## src/rtl/ifetch_bus_ctrl.sv

```systemverilog
// rtl/ifetch_bus_ctrl.sv - instruction fetch bus responder for the multicycle pc
// Sequences FETCH/EXEC/HALT, runs the Avalon-style read and latches the instruction word.
module ifetch_bus_ctrl #(
   parameter bit          SWAP_BYTES = 1'b0,
   parameter int unsigned TIMEOUT    = 1024
) (
   input  logic        clk,
   input  logic        reset,
   input  logic [31:0] addr,
   input  logic        finish,
   input  logic        data_stall,
   input  logic        waitrequest,
   input  logic [31:0] readdata,
   output logic [31:0] instr_address,
   output logic        instr_read,
   output logic [31:0] instruction_word,
   output logic        state,
   output logic        stall,
   output logic        halted,
   output logic        fetch_err
);

   typedef enum logic [1:0] {
      S_FETCH = 2'd0,
      S_EXEC  = 2'd1,
      S_HALT  = 2'd2
   } fsm_e;

   localparam logic [15:0] TIMEOUT_W = 16'(TIMEOUT);

   fsm_e        state_q, state_d;
   logic [15:0] wait_cnt_q, wait_cnt_d;
   logic [31:0] iword_q, iword_d;
   logic        err_q, err_d;

   logic        aligned;
   logic        timeout_hit;
   logic [31:0] rdata_sw;

   assign aligned       = (addr[1:0] == 2'b00);
   assign instr_address = {addr[31:2], 2'b00};

   // The edge that would record the TIMEOUT-th wait cycle is the one that gives up.
   assign timeout_hit = (TIMEOUT_W != 16'd0) && ((wait_cnt_q + 16'd1) == TIMEOUT_W);

   always_comb begin
      if (SWAP_BYTES) begin
         rdata_sw = {readdata[7:0], readdata[15:8], readdata[23:16], readdata[31:24]};
      end else begin
         rdata_sw = readdata;
      end
   end

   always_ff @(posedge clk or posedge reset) begin
      if (reset) begin
         state_q <= S_FETCH;
      end else begin
         state_q <= state_d;
      end
   end

   always_ff @(posedge clk or posedge reset) begin
      if (reset) begin
         wait_cnt_q <= 16'd0;
         iword_q    <= 32'd0;
         err_q      <= 1'b0;
      end else begin
         wait_cnt_q <= wait_cnt_d;
         iword_q    <= iword_d;
         err_q      <= err_d;
      end
   end

   always_comb begin
      state_d    = state_q;
      wait_cnt_d = wait_cnt_q;
      iword_d    = iword_q;
      err_d      = err_q;
      case (state_q)
         S_FETCH: begin
            if (!aligned) begin
               err_d   = 1'b1;
               state_d = S_HALT;
            end else if (!waitrequest) begin
               iword_d    = rdata_sw;
               wait_cnt_d = 16'd0;
               state_d    = S_EXEC;
            end else begin
               wait_cnt_d = wait_cnt_q + 16'd1;
               if (timeout_hit) begin
                  err_d   = 1'b1;
                  state_d = S_HALT;
               end
            end
         end
         S_EXEC: begin
            if (!data_stall) begin
               state_d = finish ? S_HALT : S_FETCH;
            end
         end
         default: state_d = S_HALT;
      endcase
   end

   // Read strobe is gated by reset so an abandoned transaction drops at once.
   always_comb begin
      instr_read = 1'b0;
      stall      = 1'b0;
      state      = 1'b0;
      halted     = 1'b0;
      case (state_q)
         S_FETCH: begin
            instr_read = aligned && !reset;
            stall      = aligned && !reset && waitrequest;
         end
         S_EXEC: begin
            state = 1'b1;
            stall = data_stall;
         end
         default: halted = 1'b1;
      endcase
   end

   assign instruction_word = iword_q;
   assign fetch_err        = err_q;

endmodule

```

## config.mk

```make
export PLATFORM = ihp-sg13g2
export DESIGN_NAME = ifetch_bus_ctrl
export DESIGN_NICKNAME = d
export VERILOG_FILES = /design/src/rtl/ifetch_bus_ctrl.sv
export SDC_FILE = /design/constraint.sdc
export NUM_CORES = 1
export LEC_CHECK = 0
export ABC_AREA = 1
export BUFFER_PORTS_ARGS = -buffer_cell sg13g2_buf_2
export CAP_MARGIN = 20
export CELL_PAD_IN_SITES_DETAIL_PLACEMENT = 0
export CELL_PAD_IN_SITES_GLOBAL_PLACEMENT = 1
export CORE_MARGIN = 30
export CORE_UTILIZATION = 35
export DETAILED_ROUTE_END_ITERATION = 6
export PLACE_DENSITY_LB_ADDON = 0.1
export SLEW_MARGIN = 30
export SYNTH_ARGS = -nofsm -noshare
export SYNTH_HDL_FRONTEND = slang
export SYNTH_SLANG_ARGS = --single-unit
export TNS_END_PERCENT = 5
```

## constraint.sdc

```tcl
create_clock -name clk -period 1.95 [get_ports clk]
set_input_delay 0.0975 -clock clk [delete_from_list [all_inputs] [get_ports clk]]
set_output_delay 0.0975 -clock clk [all_outputs]
set_load 0.01 [all_outputs]
```

---- Word-level counts from Yosys, hierarchy flattened ----
Cells that the tools add are included.
word-level totals
  memories kept ........................... 0
  memory bits (writable) .................. 0
  bits of input ports ..................... 69
  latch bits .............................. 0
  bits in read-only memories .............. 0
  logic and storage cells ................. 36
  output and inout port bits .............. 69
  register bits after elaboration ......... 51
operators by class
  bitwise logic cells ..................... 1
  shift-type cells ........................ 0
  equality and inequality tests ........... 6
  multipliers ............................. 0
  reduce and logical (&&, ||, !) cells .... 10
  divide/modulo/power cells ............... 0
  mux-type cells .......................... 14
  $add $sub $neg .......................... 1
  order comparisons ....................... 0
operators by type and width
  operator                                               number
  adder 16 x 1 -> 16 bit, second input constant          1
  equality test 16 x 11 -> 1 bit, second input constant  1
  2-to-1 mux 16 bit                                      1
  2-to-1 mux 2 bit                                       5
  2-to-1 mux 1 bit                                       6
  AND reduction 3 bit                                    2
  zero test 2 bit                                        2
  != test 2 bit, second input constant                   2
  != test 4 bit, second input constant                   1
  one-hot mux 2 bit (2 select lines)                     1
  AND reduction 2 bit                                    2
  equality test 2 x 1 -> 1 bit, second input constant    1
  logical AND 1 bit                                      2
  != test 2 x 1 -> 1 bit, second input constant          1
  one-hot mux 1 bit (2 select lines)                     1
  OR reduction 2 bit                                     1
  zero test 1 bit                                        1
  NOT 1 bit                                              1

---- Longest topological paths before layout ----
Gate-level depths: netlist of the first run.
  depth after elaboration ................. 6
  depth in mapped cells ................... 14
  gate-level depth less buffers ........... 14

---- Worst setup path before layout of the first run ----
OpenSTA, ideal clock, no wires.
  path type ............................... register to register
  start ................................... register wait_cnt_q[1]
  end ..................................... register err_q (netlist: fetch_err)
  slack ................................... 0.502 ns
  cell stages (with the launch flop) ...... 13
  required time ........................... 1.834 ns
  arrival time ............................ 1.332 ns
  period minus slack after synthesis ...... 1.448 ns
  buffers on the path ..................... 0
  cells stage by stage .................... dfrbpq_1 nand3_1 nor3_2 nand4_1 nor3_2 nand3_1 nor2_2 nand4_1 nand2_2 nand3_1 nand2_1 nand2_1 nand2_1
between the ends
  longest elaborated chain between the ends .. 4
ends and longest elaborated chain
  what                                     line  text
  start: declaration                       32    logic [15:0] wait_cnt_q, wait_cnt_d;
  start signal: assignment                 68    wait_cnt_q <= wait_cnt_d;
  adder 16 x 1 -> 16 bit                   44    assign timeout_hit = (TIMEOUT_W != 16'd0) && ((wait_cnt_q + 16'd1) == TIMEOUT_W);
  equality test 16 x 11 -> 1 bit           44
  != test 2 x 1 -> 1 bit (no source line)  -
  AND reduction 3 bit (no source line)     -
  end signal: assignment                   70    err_q <= err_d;
  end: declaration                         34    logic err_q, err_d;
No other way between the ends.
A chain may end at the register's enable or synchronous reset.

---- Worst setup path after layout of the first run ----
Ends and elaborated chain as after synthesis.

==> results.toml, run 1 <==
[run_status]
status = "completed"

[worst_setup_path]
start_kind = "flip-flop"
path_cells = "nand3_1, nor3_2, nand4_1, nor3_2, nand3_1, nor2_2, nand4_1, nand2_2, nand3_1, nand2_1, nand2_1, nand2_1"
crit_path_end_kind = "flip-flop"
crit_type = "flip-flop to flip-flop"
critPathRequiredTime_ns = 2.07
critPathArrivalTime_ns = 1.81
crit_fanout = 4
timing.rr.start = "wait_cnt_q[1]"
slowest_stage = "nand4_1"
max_stage_delay_ns = 0.25
crit_start = "wait_cnt_q[1]"

[synth]
ys_warn_count = 1
ys.flop_type = "dfrbpq_1"
syn-cell-area_um2 = 4270
synth.avg_cell_area_um2 = 18.3
syn-instance-count = 233
ys_seq_elements = 51
yosys.cell_types.count = 21
synth-seq-area-share_pct = 58.5

[die]
die_width_um = 170
die_area_um2 = 29100
tap_cells = 0
rows = 29
die_height_um = 170
ioPinCount = 138
start_util_pct = 35.4
core_um2 = 12000

[clock_tree]
clock-root-buffer = "buf_4"
cts_buffers = 9
clock-sinks = 51
htree_levels = 3
cts.clk_slew.worst_paths_ns = 0.05
postCtsHoldBufs = 0
post-cts-setup-buffers = 0
clockBufferDepth = 2
cts_resized = 0
cts_tree = "built"
clk_latency_ns = 0.23

[power]
powerDensity_nw_per_um2 = 397
p_sw_uw = 305
sw_frac_of_total_pct = 15.4
internal-power_uw = 1670
power.share.combinational_pct = 5.9
power.leakage_uw = 0.465
seqPwrFrac_pct = 73.6
clkPwrFrac_pct = 20.6
irDropWorstVdd_v = 0.00258
p_total_uw = 1980

[global_routing]
grt_pass1_vias = 1853
grt_start_max_net_pins = 9
antenna_found_initial = 0
grt_usage_pct = 4.05
grt_pass1_wl_mm = 12.5
grt.overflow.total = 0

[routing]
drtAntennaViolNets = 0
drt_wl_total_mm = 8.62
vias = 1712
drtIter0Drc = 49
vias_per_cell = 5.61
firstDrtPassIters = 4
wl_per_cell_um = 28.3
drc_errors = 0

[sta]
maxSlewHeadroom_pct = 85.1
drv_fanout = 0
min_period_ns = 1.69
fmax_ghz = 0.592
worst_pin_slew_ns = 0.374
hold_violations = 0
finalClockSkew_ns = 0.00405
fin_tns_setup_ns = 0
rsz0062_at_grt = "false"
setup_viol = 0
final.period_utilization_pct = 86.7
maxSlewViolCount = 0

[hold_path]
hold_start = "data_stall"
min-delay-path-class = "input port to flip-flop"

[finish]
syn_to_final_growth_pct = 16.8
num_antenna_cells = 0
final_nets = 371
final_cell_mix = "buf_2, dfrbpq_1, mux2_1"
final_layout_size_suffix_gt1_share_pct = 30.5
fin_area_um2 = 4990
stdcell_count = 305
layout_commonest_cell = "buf_2"

[place]
hpwl_mm = 7.08
placed_cell_area_um2 = 4830
placed_cells = 291
io_buffers = 75
finalWeightedCongestion = 0.527

[flow_run]
cap_viol_max_count = 0
## synth_stat cells, types with 2 or more instances
| library cell | number | area (um2) |
|---|---|---|
| inv_1 | 23 | 125 |
| nand3_1 | 19 | 172 |
| nand4_1 | 3 | 32.7 |
| dfrbpq_1 | 51 | 2500 |
| o21ai_1 | 16 | 145 |
| nor3_2 | 2 | 32.7 |
| a21oi_1 | 3 | 27.2 |
| buf_1 | 37 | 269 |
| nand2_1 | 26 | 189 |
| nor3_1 | 4 | 36.3 |
| mux2_1 | 32 | 581 |
| nor2_1 | 5 | 36.3 |
| nand2_2 | 2 | 21.8 |
| nor2_2 | 3 | 32.7 |
## stage by stage
stage | hold slack, ns | setup slack [ns] | util [%]
after floorplan | 0.200 | 0.502 | -
after global placement | 0.195 | 0.332 | 40.1
after detailed placement | 0.195 | 0.285 | 40.1
after CTS | 0.0285 | 0.267 | 41.4
after global routing | 0.0180 | 0.0566 | 41.4
final | 0.0355 | 0.260 | 41.4
## sequential cells by signal, indices dropped and copies added, names as in the netlist
register	cells
fetch_err	1
state_q	2
instruction_word	32
wait_cnt_q	16
## final timing paths
check,end,slack (ns),depth (start not counted)
max,fetch_err,0.26,12
min,state_q[0],0.04,3
max reg2reg,fetch_err,0.26,12
min reg2reg,fetch_err,0.29,2
max in group asynchronous,instruction_word[12],1.20,4
min in group asynchronous,state_q[0],0.20,2
## critical path, delay by kind of cell (launching register included)
family	cells	cell delay (ns)
and+or+nand+nor	12	1.34
DFF	1	0.23
## logic make-up after synthesis
kind of cell / synth area share (%)
AOI/OAI and AO/OA: 4.33
xor gates and xnor gates: 0.340
buffers and inverters: 9.39
DFF: 58.5
muxes: 13.6
other: 0.170
and+or+nand+nor: 13.6
## power groups by stage
stage / Sequential, uW / Combinational, uW / Clock (uW)
finish: 1460 / 116 / 407
CTS: 1460 / 119 / 426
detailed placement: 1480 / 118 / 0
floorplan: 1480 / 73.6 / 0
global route: 1460 / 130 / 467
global placement: 1470 / 119 / 0
## area by class of cell
| cell class | count | area [um2] |
|---|---|---|
| Fill cell | 745 | 7060 |
| Tie cell | 2 | 14.5 |
| Clock buffer | 9 | 131 |
| Multi-Input combinational cell | 120 | 1360 |
| Timing Repair Buffer | 94 | 820 |
| Clock inverter | 5 | 27.2 |
| Sequential cell | 51 | 2500 |
| Inverter | 24 | 132 |
## layer usage
metal	routed length (um)	global-route usage, %
Metal3	4130	6.97
Metal5	0	0
Metal4	30	0.0155
Metal2	4460	9.48
(Power assumes the default switching activity.)
==> inputs of run 2 (changes only) <==
Clock period 1.95 ns to 1.9 ns, I/O delays scaled along.
==> results.toml, run 2 (same netlist as run 1, synthesis figures left out) <==
[finish]
final_layout_size_suffix_gt1_share_pct = 30.8
final_cell_mix = "buf_2, dfrbpq_1, mux2_1"
multi_input_area_um2 = 1360
largest_register_ffs = 32
seqCellArea_um2 = 2500
num_antenna_cells = 0
final_nets = 371
layout_commonest_cell = "buf_2"
nFillCells = 750
fin_area_um2 = 4990
syn_to_final_growth_pct = 16.8

[clock_tree]
cts.clk_slew.worst_paths_ns = 0.06
clockBufferDepth = 2
cts_buffers = 9
postCtsHoldBufs = 0
post-cts-setup-buffers = 0
cts_tree = "built"
cts_resized = 0
clock-root-buffer = "buf_4"
clock-sinks = 51
clk_latency_ns = 0.24
htree_levels = 3

[routing]
vias_per_cell = 5.50
drtIter0Drc = 67
dr_wl_metal3_mm = 4.17
firstDrtPassIters = 4
wl_per_cell_um = 28.8
wl_metal2_mm = 4.60
drc_errors = 0
routed.top_layer = "Metal4"
drt_wl_total_mm = 8.78
vias = 1678
drtAntennaViolNets = 0
wl_metal4_um = 11

[die]
start_util_pct = 35.4
tap_cells = 0
ioPinCount = 138
die_width_um = 170
rows = 29
core_um2 = 12000
die_area_um2 = 29100
die_height_um = 170

[power]
power.leakage_uw = 0.464
powerDensity_nw_per_um2 = 410
clkPwrFrac_pct = 21.1
p_sw_uw = 327
sw_frac_of_total_pct = 16.0
internal-power_uw = 1720
irDropWorstVdd_v = 0.00258
seqPwrFrac_pct = 73.0
power.share.combinational_pct = 5.8

[sta]
setup_viol = 0
min_period_ns = 1.66
fin_tns_setup_ns = 0
fmax_ghz = 0.602
hold_violations = 0
rsz0062_at_grt = "false"
finalClockSkew_ns = 0.0101
maxSlewHeadroom_pct = 83.5
maxSlewViolCount = 0
drv_fanout = 0
final.period_utilization_pct = 87.5
worst_pin_slew_ns = 0.414

[worst_setup_path]
critPathArrivalTime_ns = 1.79
critPathRequiredTime_ns = 2.03
crit_path_end_kind = "flip-flop"
start_kind = "flip-flop"
path_cells = "nand3_1, nor3_2, nand4_1, nor3_2, nand3_1, nor2_2, nand4_1, nand2_2, nand3_1, nand2_1, nand2_1, nand2_1"
crit_family = "simple AND/OR/NAND/NOR gates"
crit_buf_inv = 0
crit_type = "flip-flop to flip-flop"
crit_fanout = 4
max_stage_delay_ns = 0.24
slowest_stage = "nand4_1"

[place]
placed_cell_area_um2 = 4830
hpwl_mm = 7.12
io_buffers = 75
finalWeightedCongestion = 0.527

[hold_path]
min-delay-path-class = "input port to flip-flop"

[global_routing]
grt.overflow.total = 0
grt_usage_pct = 4.16
grt_start_max_net_pins = 9
grt_pass1_wl_mm = 12.9
antenna_found_initial = 0
grt_pass1_vias = 1852

[flow_run]
cap_viol_max_count = 0

[run_status]
status = "completed"
[run 2: changes by cell type in the layout (fill, tap and decap cells not counted)]
cell   previous run  this run
buf_1            18        17
buf_2            76        77
[run 2: final timing paths]
check / startpoint / endpoint / slack [ns] / depth (start not counted)
worst min-delay path: data_stall / state_q[0] / 0.03 / 3
worst max-delay path: wait_cnt_q[1] / fetch_err / 0.24 / 12
worst min register to register: fetch_err / fetch_err / 0.30 / 2
worst max register to register: wait_cnt_q[1] / fetch_err / 0.24 / 12
min in group asynchronous: reset / instruction_word[4] / 0.19 / 2
max in group asynchronous: reset / instruction_word[14] / 1.17 / 4
[run 2: metrics by stage]
step | total power (uW) | hold slack, ns | util (%) | worst slack (ns) | instances
2_1_floorplan | 1590 | 0.198 | - | 0.452 | 234
3_3_place_gp | 1640 | 0.190 | 40.1 | 0.287 | 291
3_5_place_dp | 1640 | 0.190 | 40.1 | 0.242 | 291
4_1_cts | 2060 | 0.0236 | 41.4 | 0.220 | 305
5_1_grt | 2120 | 0.0110 | 41.4 | 0.00276 | 305
6_report | 2050 | 0.0316 | 41.4 | 0.238 | 305
[run 2: layout make-up]
class,instances,area share (%)
repair buffers,94,16.5
clock inverters,5,0.546
tie cells,2,0.291
inverters,24,2.66
clock buffers,9,2.62
multi-input cells,120,27.3
flip-flops and latches,51,50.1
[run 2: power groups by stage]
stage,Sequential (uW),Combinational (uW),Clock [uW]
after floorplan,1520,75.5,0
after global placement,1510,123,0
after detailed placement,1510,121,0
after CTS,1490,122,449
after global routing,1490,134,490
final,1490,119,432
[run 2: tightest hold or removal path, cell delays in order]
cell and delay [ns]:
buf_2 0.06, nand2_1 0.04, nand2_1 0.04
[run 2: routing by layer]
metal | GRT usage (%) | up-vias
Metal1 | - | 914
Metal2 | 9.70 | 754
Metal3 | 7.19 | 10
Metal4 | 0.0155 | 0
Metal5 | 0 | -
==> inputs of run 3 (changes only) <==
Settings changed: PLACE_DENSITY set to 0.91, PLACE_DENSITY_LB_ADDON 0.1 to not set.
==> results.toml, run 3 (same netlist as run 1, synthesis figures left out) <==
[global_routing]
grt_start_max_net_pins = 9
grt_pass1_wl_mm = 12.9
grt_pass1_vias = 1823
grt.overflow.total = 0
grt_usage_pct = 4.14
antenna_found_initial = 0

[worst_setup_path]
crit_path_end_kind = "flip-flop"
start_kind = "flip-flop"
crit_type = "flip-flop to flip-flop"
critPathRequiredTime_ns = 2.02
r2r_cells = 12
crit_fanout = 4
slowest_stage = "nand4_1"
rr_endpoint = "fetch_err"
rrSetupSlack_ns = 0.20
critPathArrivalTime_ns = 1.82
path_cells = "nand3_1, nor3_2, nand4_1, nor3_2, nand3_1, nor2_2, nand4_1, nand2_2, nand3_1, nand2_1, nand2_1, nand2_1"
timing.rr.start = "wait_cnt_q[1]"
max_stage_delay_ns = 0.24

[sta]
worst_pin_slew_ns = 0.262
maxSlewViolCount = 0
fmax_ghz = 0.588
maxSlewHeadroom_pct = 89.6
drv_fanout = 0
finalClockSkew_ns = 0.00362
rsz0062_at_grt = "false"
min_period_ns = 1.70
setup_viol = 0
hold_violations = 0
fin_tns_setup_ns = 0
final.period_utilization_pct = 89.5
holdWs_ns = 0.0491

[routing]
firstDrtPassIters = 4
vias_per_cell = 5.74
wl_metal2_mm = 4.56
drc_errors = 0
drtAntennaViolNets = 0
vias = 1728
dr_wl_metal3_mm = 4.11
wl_metal4_um = 238
drtIter0Drc = 62
drt_wl_total_mm = 8.91
wl_per_cell_um = 29.6
routed.top_layer = "Metal4"

[hold_path]
min-delay-path-class = "input port to flip-flop"
hold_start = "readdata[5]"
hold_depth = 2
hold_path_end = "instruction_word[5]"

[die]
core_um2 = 12000
die_area_um2 = 29100
rows = 29
tap_cells = 0
start_util_pct = 35.4
die_width_um = 170
die_height_um = 170
ioPinCount = 138

[clock_tree]
clock-root-buffer = "buf_4"
htree_levels = 3
clockBufferDepth = 2
postCtsHoldBufs = 0
cts_buffers = 9
cts_tree = "built"
post-cts-setup-buffers = 0
cts_resized = 0
clock-sinks = 51
cts.clk_slew.worst_paths_ns = 0.05
clk_latency_ns = 0.23

[finish]
stdcell_count = 301
final_nets = 367
layout_commonest_cell = "buf_2"
syn_to_final_growth_pct = 16.2
final_cell_mix = "buf_2, dfrbpq_1, mux2_1"
final_layout_size_suffix_gt1_share_pct = 31.9
num_antenna_cells = 0
largest_register_ffs = 32

[place]
hpwl_mm = 7.35
io_buffers = 75
finalWeightedCongestion = 0.537
placed_cells = 287

[power]
sw_frac_of_total_pct = 15.3
p_sw_uw = 311
seqPwrFrac_pct = 73.7
powerDensity_nw_per_um2 = 409
clkPwrFrac_pct = 20.4
internal-power_uw = 1720
power.share.combinational_pct = 5.9
power.leakage_uw = 0.470
irDropWorstVdd_v = 0.00661

[run_status]
status = "completed"

[flow_run]
cap_viol_max_count = 0
-- run 3: changes by cell type in the layout (fill, tap and decap cells not counted), sizes merged --
| cell | before | now |
|---|---|---|
| buf | 103 | 99 |
-- run 3: how the worst max path moves through the flow --
stage | start | end | depth (start not counted)
6_report | wait_cnt_q[1] | fetch_err | 12
5_1_grt | wait_cnt_q[1] | fetch_err | 12
4_1_cts | wait_cnt_q[1] | fetch_err | 12
3_5_place_dp | wait_cnt_q[1] | fetch_err | 12
3_3_place_gp | wait_cnt_q[1] | fetch_err | 12
2_1_floorplan | wait_cnt_q[1] | fetch_err | 12
-- run 3: cell type report --
type	instances	area [um2]
tie	2	14.5
multi-input combinational	120	1360
clock buffer	9	131
clock inverter	5	27.2
inverter	24	132
sequential	51	2500
timing repair buffer	90	797
fill	734	7090
-- run 3: through the flow --
| step | utilization, % | cell area, um2 | worst slack (ns) | total power [uW] |
|---|---|---|---|---|
| floorplan | - | 4280 | 0.452 | 1590 |
| global placement | 39.9 | 4800 | 0.303 | 1630 |
| detailed placement | 39.9 | 4800 | 0.229 | 1640 |
| CTS | 41.2 | 4960 | 0.194 | 2050 |
| global route | 41.2 | 4960 | 0.00648 | 2100 |
| finish | 41.2 | 4960 | 0.199 | 2030 |
-- run 3: critical path, delay by kind of cell (launching register included) --
family / cells / cell delay (ns)
DFF: 1 / 0.23
and+or+nand+nor: 12 / 1.35
-- run 3: power groups by stage --
stage,Combinational [uW],Sequential [uW],Clock [uW]
2_1_floorplan,75.5,1520,0
3_3_place_gp,119,1510,0
3_5_place_dp,121,1510,0
4_1_cts,122,1500,429
5_1_grt,134,1500,475
6_report,120,1500,414
-- run 3: routing by layer --
| layer | vias to the layer above | GRT usage, % |
|---|---|---|
| Metal5 | - | 0 |
| Metal4 | 0 | 0.280 |
| Metal3 | 48 | 7.03 |
| Metal1 | 909 | - |
| Metal2 | 771 | 9.54 |
